**src/rtl/adder_pkg.sv**
```systemverilog
// adder_pkg: shared FSM states and sizing helpers for the serial adder family.
package adder_pkg;
  typedef enum logic [1:0] {IDLE, RUN, DONE} state_t;
  function automatic int cntWidth(input int nDig);
    return nDig > 1 ? $clog2(nDig) : 1;
  endfunction
endpackage

```
**src/rtl/digit_serial_adder_digit.sv**
```systemverilog
// digit_adder: combinational DIGIT-bit ripple chain of full-adder cells.
module digit_adder #(
  parameter int DIGIT = 4
) (
  input  logic [DIGIT-1:0] a_d,
  input  logic [DIGIT-1:0] b_d,
  input  logic             c_in,
  output logic [DIGIT-1:0] s_d,
  output logic             c_out,
  output logic             c_msb
);
  logic [DIGIT:0] c;
  assign c[0] = c_in;
  for (genvar i = 0; i < DIGIT; i++) begin : gFa
    assign s_d[i]   = a_d[i] ^ b_d[i] ^ c[i];
    assign c[i + 1] = (a_d[i] & b_d[i]) | (c[i] & (a_d[i] ^ b_d[i]));
  end
  assign c_out = c[DIGIT];
  // carry into the top bit, needed for signed overflow of the full word
  assign c_msb = c[DIGIT-1];
endmodule

```
**src/rtl/digit_serial_adder.sv**
```systemverilog
// digit_serial_adder: multi-cycle add/subtract, DIGIT bits per clock through one shared ripple adder.
module digit_serial_adder
  import adder_pkg::*;
#(
  parameter int WIDTH = 32,
  parameter int DIGIT = 4
) (
  input  logic             clk,
  input  logic             rst_n,
  input  logic             start,
  input  logic             sub,
  input  logic [WIDTH-1:0] a,
  input  logic [WIDTH-1:0] b,
  input  logic             cin,
  output logic             busy,
  output logic             done,
  output logic [WIDTH-1:0] s,
  output logic             cout,
  output logic             ovf
);
  localparam int NDIG = WIDTH / DIGIT;
  localparam int CW   = cntWidth(NDIG);
  if (DIGIT < 1 || WIDTH % DIGIT != 0) begin : gBadParams
    $error("digit_serial_adder: WIDTH must be a positive multiple of DIGIT");
  end
  state_t           state, nextState;
  logic [WIDTH-1:0] opA, opB, res, resNext;
  logic [CW-1:0]    cnt;
  logic [DIGIT-1:0] sumD;
  logic             carry, cOut, cMsb, lastDig;
  digit_adder #(.DIGIT(DIGIT)) uAdd (
    .a_d  (opA[DIGIT-1:0]),
    .b_d  (opB[DIGIT-1:0]),
    .c_in (carry),
    .s_d  (sumD),
    .c_out(cOut),
    .c_msb(cMsb)
  );
  assign lastDig = cnt == CW'(NDIG - 1);
  // new digit enters at the top; after NDIG shifts the word is LSB-aligned
  assign resNext = (res >> DIGIT) | (WIDTH'(sumD) << (WIDTH - DIGIT));
  assign busy    = state == RUN;
  assign done    = state == DONE;
  always_ff @(posedge clk or negedge rst_n)
    if (!rst_n) state <= IDLE;
    else        state <= nextState;
  always_comb begin
    nextState = state;
    nextState = state == IDLE ? (start ? RUN : IDLE) :
                state == RUN  ? (lastDig ? DONE : RUN) : IDLE;
  end
  always_ff @(posedge clk or negedge rst_n) begin
    if (!rst_n) begin
      opA   <= '0;
      opB   <= '0;
      res   <= '0;
      carry <= 1'b0;
      cnt   <= '0;
      s     <= '0;
      cout  <= 1'b0;
      ovf   <= 1'b0;
    end else if (state == IDLE && start) begin
      opA   <= a;
      opB   <= sub ? ~b : b;
      carry <= sub | cin;
      cnt   <= '0;
    end else if (state == RUN) begin
      opA   <= opA >> DIGIT;
      opB   <= opB >> DIGIT;
      res   <= resNext;
      carry <= cOut;
      cnt   <= cnt + 1'b1;
      if (lastDig) begin
        s    <= resNext;
        cout <= cOut;
        ovf  <= cMsb ^ cOut;
      end
    end
  end
endmodule

```
**config.mk**
```make
export PLATFORM = asap7
export DESIGN_NAME = digit_serial_adder
export DESIGN_NICKNAME = d
export VERILOG_FILES = /design/src/rtl/adder_pkg.sv /design/src/rtl/digit_serial_adder_digit.sv /design/src/rtl/digit_serial_adder.sv
export SDC_FILE = /design/constraint.sdc
export NUM_CORES = 1
export LEC_CHECK = 0
export BUFFER_PORTS_ARGS = -buffer_cell BUFx4_ASAP7_75t_R
export CAP_MARGIN = 30
export CORE_MARGIN = 1
export CORE_UTILIZATION = 50
export CORNER = TC
export CTS_BUF_LIST = BUFx4_ASAP7_75t_R BUFx8_ASAP7_75t_R
export CTS_CLUSTER_SIZE = 16
export DETAILED_ROUTE_END_ITERATION = 8
export PLACE_DENSITY = 0.73
export SLEW_MARGIN = 20
export SYNTH_ARGS = -nofsm -noshare
export SYNTH_HDL_FRONTEND = slang
export SYNTH_SLANG_ARGS = --single-unit
```
**constraint.sdc**
```tcl
# times in ps, capacitances in fF
create_clock -name clk -period 670 [get_ports clk]
set_clock_uncertainty 5 [all_clocks]
set_input_delay 100.5 -clock clk [delete_from_list [all_inputs] [get_ports clk]]
set_output_delay 100.5 -clock clk [all_outputs]
set_load 1 [all_outputs]
```
==> metrics.cfg, run 1 <==
[setup_path]
cp.required_ps = 565
r2r_end = opB[0]
crit_family = buffers and inverters
rrSetupSlack_ps = 273
path_cells = INVx3 -> NAND2x1 -> INVx2 -> BUFx4
end_kind = output port
cpMaxStageDelayCell = DFFASRHQNx1
path_class = reg2out
start_kind = flip-flop
worstPathArrival_ps = 361
crit_fanout = 49
cpPeakStageDelay_ps = 93
rr_startpoint = state[0]
crit_buf_inv = 3
worst_r2r_path_depth = 5

[logic_synthesis]
synth_area_um2 = 94.8
yosys.area.top_type = DFFASRHQNx1
ys_ff_latch = 132
synth_compound_area_share_pct = 21.2
ys_warn_count = 1
yosysTopAreaCellShare_pct = 52.8
syn_area_per_cell_um2 = 0.161
synthDistinctLibCells = 27
yosys.area_share.adder_pct = 0.861
synth-seq-area-share_pct = 52.8
synth_xor_xnor_area_share_pct = 5.58
synth_comb_area_leader = compound AO/OA/AOI/OAI gates
synthSimpleGateAreaFrac_pct = 10.3
synth.area.top_cells = DFFASRHQNx1, AOI21x1, OA222x2, XNOR2x2, AND3x1
syn_inst = 590

[timing]
fin_crit_ps = 466
max-slew-margin-rel_pct = 18.7
rsz0062_at_grt = false
min_period_over_period_pct = 69.6
setup_ws_ps = 204
hold-worst-slack_ps = 45.6
max_freq_mhz = 2140
final-max-slew-violation-count = 0
hold_viol = 0
setup_viol = 0
tightestPinTransition_ps = 260
fin_setup_tns_ps = 0

[route]
drc = 0
viasPerCell = 6.51
drtIter0Drc = 125
vias = 5961
drt-total-wl_mm = 1.69
wire_per_inst_um = 1.85
postRouteAntennaNets = 0
dr.pass1.iters = 3

[grt]
overflow = 0
grt_pass1_vias = 5787
grt_util_all_layers_pct = 8.62
grt_max_degree = 92
grt_pass1_wl_mm = 2.78

[placed_design]
io_buffers = 104
place_congestion = 0.567
placed_cells = 882
post-place-ws_ps = 244
dp_hpwl_mm = 1.17
placed_cell_area_um2 = 110

[power]
p_leak_nw = 73.8
power_density_nw_per_um2 = 10200
power_mw = 1.17
ir_drop_v = 0.00253

[cells_and_area]
fin_util_pct = 62.1
design_area_um2 = 115
drive_gt1_share_pct = 31.5
stdcell_count = 915
layout_common_cells = DFFASRHQNx1, TIEHIx1, BUFx4, INVx1, AOI21x1
diodes = 0
area_growth_pct = 21.3
nNetsFinal = 877

[clock_tree]
cts_tree = done
clock_path_buffers = 2
clockRootBuffer = BUFx4
htreeDepth = 4
cts_hold_buffers = 0
clk_latency_ps = 78
cts_resized = 0
clkTransAtPathRegs_ps = 16
cts_setup_buffers = 0
cts_buffers = 17
clock-sinks = 132

[min_path]
min_path_cells = 2
hold_path.class = in2reg
hold_end = opA[30]
hold_start = a[30]

[die]
die_h_um = 15.8
dieArea_um2 = 249
fp.coreArea_um2 = 185
num_rows = 50
dieWidth_um = 15.8
ioPinCount = 105
start_util_pct = 51.2

[flow_run]
max-cap-violations = 0

[run_status]
status = completed

-- layout make-up --
| class | count | area [um2] |
|---|---|---|
| Tap cell | 100 | 2.92 |
| Inverter | 101 | 4.51 |
| Clock inverter | 6 | 0.365 |
| Multi-Input combinational cell | 309 | 36.0 |
| Fill cell | 965 | 70.2 |
| Clock buffer | 24 | 3.76 |
| Tie cell | 132 | 5.77 |
| Timing Repair Buffer | 111 | 11.6 |
| Sequential cell | 132 | 50.0 |
-- metal layers --
metal  GRT usage (%)  up-vias  wire length [um]
M7                 0        -                 0
M3              16.9      354               840
M6                 0        0                 0
M2              19.5     3293               611
M4              2.97       62               167
M1                 -     2252                 -
M5              3.30        0                71
-- cells by family after synthesis --
group,count (synthesis)
AO/OA/AOI/OAI,160
XOR/XNOR,33
adder cells (fa/ha/maj),4
buffers and inverters,148
flip-flops,132
other,1
AND/OR/NAND/NOR,112
-- flip-flops by register name, indices dropped and copies added (netlist names) --
register	cells
opB	32
ovf	1
carry	1
res	28
state	2
s	32
opA	32
cnt	3
cout	1
-- how the worst max path moves through the flow --
stage | from | to | slack (ps) | depth (start not counted)
6_report | state[0] | busy | 204 | 4
5_1_grt | state[0] | busy | 182 | 4
4_1_cts | state[0] | busy | 206 | 4
3_5_place_dp | cnt[0] | ovf | 244 | 4
3_3_place_gp | cnt[0] | ovf | 253 | 4
2_1_floorplan | opB[0] | res[31] | 336 | 10
-- synth_stat cells (all sizes together) --
cell / number
AND2: 36
OR3: 7
BUF: 47
NAND2: 1
NOR2: 14
AOI21: 74
AO21: 30
AND3: 53
OAI21: 10
AOI211: 5
OA211: 4
OA21: 2
FA: 4
XOR2: 1
INV: 101
DFFASRHQN: 132
XNOR2: 32
TIEHI: 1
OA222: 35
OR2: 1
-- report_power, final --
| group | switching [mW] | internal (mW) |
|---|---|---|
| clock network | 0.0813 | 0.108 |
| registers | 0.0815 | 0.394 |
| logic | 0.240 | 0.270 |
| total | 0.403 | 0.772 |
No activity file was read; power rests on OpenSTA's default activity.
==> run 2: changes to the inputs <==
--- a/config.mk
+++ b/config.mk
@@ -5,6 +5,7 @@
 export SDC_FILE = /design/constraint.sdc
 export NUM_CORES = 1
 export LEC_CHECK = 0
+export ABC_AREA = 1
 export BUFFER_PORTS_ARGS = -buffer_cell BUFx4_ASAP7_75t_R
 export CAP_MARGIN = 30
 export CORE_MARGIN = 1
@@ -13,7 +14,7 @@
 export CTS_BUF_LIST = BUFx4_ASAP7_75t_R BUFx8_ASAP7_75t_R
 export CTS_CLUSTER_SIZE = 16
 export DETAILED_ROUTE_END_ITERATION = 8
-export PLACE_DENSITY = 0.73
+export PLACE_DENSITY = 0.74
 export SLEW_MARGIN = 20
 export SYNTH_ARGS = -nofsm -noshare
 export SYNTH_HDL_FRONTEND = slang
==> constraint.sdc (replaced) <==
# times in ps, capacitances in fF
create_clock -name clk -period 390 [get_ports clk]
set_clock_uncertainty 5 [all_clocks]
set_input_delay 58.5 -clock clk [delete_from_list [all_inputs] [get_ports clk]]
set_output_delay 58.5 -clock clk [all_outputs]
set_load 1 [all_outputs]
==> run 2 against run 1 <==
  * Cell count is 26% higher
  * Non-clock buffer count up 27
  * Worst setup slack got worse by 170 ps
  * Largest power group unchanged
  * Clock power is 81% higher
  * Critical path type unchanged
  * Register-to-register slack lost 230 ps
  * Critical path depth fell by 1
  * Design area is 19% higher
  * Worst hold slack worse by 42 ps
  * Sequential power grew 49%
==> metrics.cfg, run 2 <==
[timing]
final-max-slew-violation-count = 0
fin_setup_tns_ps = 0
rsz0062_at_grt = false
hold-worst-slack_ps = 3.19
tightestPinTransition_ps = 200
hold_viol = 0
min_period_over_period_pct = 90.8
max_freq_mhz = 2820
max-slew-margin-rel_pct = 37.4
setup_viol = 0
fin_crit_ps = 354

[logic_synthesis]
synth_most_common_cell = NAND2x1
syn_area_per_cell_um2 = 0.144
yosysTopAreaCellShare_pct = 43.6
async_flop_share_pct = 100
syn_inst = 794
synth_area_um2 = 115
synth-seq-area-share_pct = 43.6
synthDistinctLibCells = 27
ys_ff_latch = 132
synth.area.top_cells = DFFASRHQNx1, NAND2x1, NAND3x1, OAI21x1, NOR2x1
synth_top_flop_cell = DFFASRHQNx1
ys_warn_count = 1
yosys.area.top_type = DFFASRHQNx1
ys_top_cells_by_count = NAND2x1, INVx1, DFFASRHQNx1

[setup_path]
cp.required_ps = 327
path_class = reg2out
start_kind = flip-flop
crit_fanout = 17
worstPathArrival_ps = 291
rr_startpoint = opB[0]
end_kind = output port
startpoint = state[1]

[min_path]
hold_path.class = in2async

[die]
dieArea_um2 = 294
ioPinCount = 105
num_rows = 55
dieWidth_um = 17.1
fp.coreArea_um2 = 224
die_h_um = 17.1
start_util_pct = 51.2

[cells_and_area]
drive_gt1_share_pct = 20.4
reg_top3 = opA: 32 flops, opB: 32 flops, s: 32 flops
area_growth_pct = 19.5
diodes = 0
nNetsFinal = 1106
design_area_um2 = 137
final_common_cell = NAND2x1
layout_common_cells = NAND2x1, INVx1, DFFASRHQNx1, TIEHIx1, BUFx4
fin_util_pct = 61.2

[grt]
overflow = 0
grt_pass1_wl_mm = 3.20
grt_max_degree = 94
grt_pass1_vias = 6684
grt_util_all_layers_pct = 8.19

[route]
wire_per_inst_um = 1.65
drc = 0
drt-total-wl_mm = 1.90
dr.pass1.iters = 4
viasPerCell = 6.04
drtIter0Drc = 163
vias = 6972
postRouteAntennaNets = 0

[placed_design]
place_congestion = 0.535
dp_hpwl_mm = 1.32
io_buffers = 104
placed_cell_area_um2 = 131

[clock_tree]
clkTransAtPathRegs_ps = 18
htreeDepth = 4
cts_hold_buffers = 5
cts_buffers = 17
clk_latency_ps = 79
clock-sinks = 132
cts_setup_buffers = 0
clock_path_buffers = 2
clockRootBuffer = BUFx4
cts_tree = done
cts_resized = 0

[run_status]
status = completed

[flow_run]
max-cap-violations = 0

[power]
power_mw = 2.15
p_leak_nw = 86.9
ir_drop_v = 0.00683
power_density_nw_per_um2 = 15700

## run 2: cell types whose count changed after synthesis, sizes merged, moves of 36 or more
cell	before	now
INV	101	137
NOR2	14	77
AOI21	74	0
NAND2	1	165
OAI21	10	59
AND3	53	0
NAND3	0	70
## run 2: critical path, cell delays in order, from the launching register on
cell and delay, ps:
DFFASRHQNx1 94, NAND2x2 35, INVx3 36, BUFx4 43
## run 2: metal layers
layer	global-route usage, %	vias to the layer above	routed length, um
M1	-	2743	-
M2	18.2	3873	718
M6	0	0	0
M3	16.8	289	989
M4	3.04	67	142
M5	2.05	0	53
M7	0	-	0
## run 2: power breakdown
part	leakage [nW]	internal (mW)	switching (mW)
Combinational	59.7	0.422	0.681
Clock	5.66	0.178	0.164
Sequential	21.5	0.619	0.0906
## run 2: final cells by class
class	count	area (um2)
Clock buffer	20	3.35
Clock inverter	11	0.962
Fill cell	1153	86.8
Inverter	137	6.08
Multi-Input combinational cell	475	53.7
Sequential cell	132	50.0
Tap cell	110	3.21
Tie cell	132	5.77
Timing Repair Buffer	138	13.9
## run 2: cell families after synthesis
group	after synthesis	synth area share, %
and+or+nand+nor	342	32.3
AOI/OAI and AO/OA	96	9.25
buffers and inverters	186	9.46
other	1	0.0382
adders and majority gates	4	0.712
DFF	132	43.6
xor gates and xnor gates	33	4.62
## run 2: stage by stage
stage	instances	worst slack, ps
after floorplan	925	63.6
after CTS	1142	35.7
after global placement	1106	48.1
final	1155	35.9
after global routing	1155	24.8
after detailed placement	1106	41.1
## run 2: path summary, 6_finish.rpt
path	to	slack (ps)	depth (start not counted)
setup / recovery	busy	36	3
hold / removal	s[18]	3	2
setup reg to reg	s[31]	42	11
hold reg to reg	opB[28]	51	1
max in group asynchronous	state[0]	272	3
min in group clk	opA[21]	3	3
==> run 3: changes to the inputs <==
--- a/config.mk
+++ b/config.mk
@@ -14,7 +14,7 @@
 export CTS_BUF_LIST = BUFx4_ASAP7_75t_R BUFx8_ASAP7_75t_R
 export CTS_CLUSTER_SIZE = 16
 export DETAILED_ROUTE_END_ITERATION = 8
-export PLACE_DENSITY = 0.74
+export PLACE_DENSITY = 0.71
 export SLEW_MARGIN = 20
 export SYNTH_ARGS = -nofsm -noshare
 export SYNTH_HDL_FRONTEND = slang
==> constraint.sdc (replaced) <==
# times in ps, capacitances in fF
create_clock -name clk -period 344 [get_ports clk]
set_clock_uncertainty 5 [all_clocks]
set_input_delay 51.6 -clock clk [delete_from_list [all_inputs] [get_ports clk]]
set_output_delay 51.6 -clock clk [all_outputs]
set_load 1 [all_outputs]
==> run 3 against run 2 <==
  * Clock power is 4% higher
  * Largest power group unchanged
  * Worst hold slack better by 2.8 ps
  * Power is 13% higher
  * Flip-flop and latch count stayed put
  * Worst setup slack worse by 34 ps
  * Non-clock buffer count is 27 higher
  * Routed wire length is 0.58% lower
  * Cell count is 2.2% higher
  * Design area is 1.3% higher
  * Sequential power is 13% higher
  * Critical path depth is 8 higher
==> metrics.cfg, run 3 (synthesis gave the netlist of run 2 again) <==
[die]
dieWidth_um = 17.1
start_util_pct = 51.2
num_rows = 55
die_h_um = 17.1
ioPinCount = 105
dieArea_um2 = 294
fp.coreArea_um2 = 224

[placed_design]
place_congestion = 0.544
dp_hpwl_mm = 1.30
placed_cells = 1111
placed_cell_area_um2 = 132
post-place-ws_ps = -0.466
io_buffers = 104

[clock_tree]
htreeDepth = 4
clock_path_buffers = 2
clk_latency_ps = 78
clkTransAtPathRegs_ps = 15
clock-sinks = 132
cts_buffers = 17
cts_tree = done
clockRootBuffer = BUFx4

[grt]
grt_max_degree = 94
grt_pass1_vias = 6771
use_m3_pct = 16.5
use_m2_pct = 18.1
grt_pass1_wl_mm = 3.19
top_usage_layer = M2
use_m4_pct = 3.11
grt_util_all_layers_pct = 8.18
overflow = 0

[cells_and_area]
final_common_cell = NAND2x1
multi_input_area_um2 = 53.7
diodes = 0
nNetsFinal = 1133
layout_common_cells = NAND2x1, DFFASRHQNx1, TIEHIx1, INVx1, BUFx4
area_growth_pct = 21.0
drive_gt1_share_pct = 22.5
stdcell_count = 1180
reg_top3 = opA: 32 flops, opB: 32 flops, s: 32 flops
fin_util_pct = 62.0
design_area_um2 = 139
num-fill-cells = 1185
seq_area_um2 = 50.0

[setup_path]
start_kind = flip-flop
cpMaxStageDelayCell = DFFASRHQNx1
crit_top_cell = FAx1
path_cells = INVx2 -> FAx1 -> INVx1 -> FAx1 -> INVx1 -> FAx1 -> INVx1 -> FAx1 -> BUFx3 -> NOR2x1 -> AO21x1
path_class = reg2reg
end_kind = flip-flop
cpPeakStageDelay_ps = 59
crit_family = adder cells
rrSetupSlack_ps = 2
worstPathArrival_ps = 395
cp.required_ps = 397
crit_buf_inv = 5
crit_fanout = 2

[route]
vias = 7075
viasPerCell = 6.00
m2Wirelength_um = 714
postRouteAntennaNets = 0
drt-total-wl_mm = 1.89
wl_m3_um = 957
dr_wl_m4_um = 155
drtIter0Drc = 179
drc = 0
dr.pass1.iters = 3
wire_per_inst_um = 1.60

[timing]
setup_ws_ps = 1.51
fin_setup_tns_ps = 0
max_freq_mhz = 2920
fin_crit_ps = 342
hold_viol = 0
final-max-slew-violation-count = 0
max-slew-margin-rel_pct = 26.6
hold-worst-slack_ps = 6.04
min_period_over_period_pct = 99.6
tightestPinTransition_ps = 235
setup_viol = 0
rsz0062_at_grt = true

[power]
ir_drop_v = 0.00999
p_leak_nw = 88.7
power_mw = 2.44
power_density_nw_per_um2 = 17600

[min_path]
hold_path.class = in2reg

[run_status]
status = completed

[flow_run]
max-cap-violations = 0

run 3: cell types whose count changed in the layout (fill, tap and decap cells not counted), sizes merged:
cell  previous run  this run
BUF            158       187
INV            148       144
run 3: routing by layer:
layer / part of all wire, % / up-vias
M6: 0 / 0
M5: 3.4 / 0
M1: - / 2795
M3: 51 / 293
M4: 8.2 / 67
M2: 38 / 3920
M7: 0 / -
run 3: path summary, 6_finish.rpt:
path / startpoint / to / depth (start not counted)
min: b[28] / opB[28] / 3
max: opB[0] / res[31] / 11
min reg2reg: opB[30] / opB[30] / 1
max reg2reg: opB[0] / res[31] / 11
max in group asynchronous: rst_n / opA[25] / 4
min in group asynchronous: rst_n / s[16] / 3
run 3: tightest hold or removal path: cells and delay by family:
family	cells	cell delay [ps]
xor+xnor	1	23
buf+inv	1	20
compound gates	1	8
run 3: cell type report:
type,count,share of cell area [%]
tap,110,2.31
tie,132,4.16
timing repair buffer,165,11.5
clock inverter,7,0.305
clock buffer,22,2.51
inverter,137,4.41
sequential,132,36.1
multi-input combinational,475,38.7
run 3: what timing repair did:
action | CTS | global route
setup endpoints to repair | 1 | 2
gates resized for setup | 0 | 3
hold endpoints to repair | 70 | 13
setup buffers | 1 | 2
hold buffers | 33 | 4
pin swaps | 0 | 2
run 3: power breakdown:
part           switching (mW)  internal, mW
clock network           0.161         0.196
logic                   0.777         0.505
registers               0.101         0.702
total                    1.04          1.40
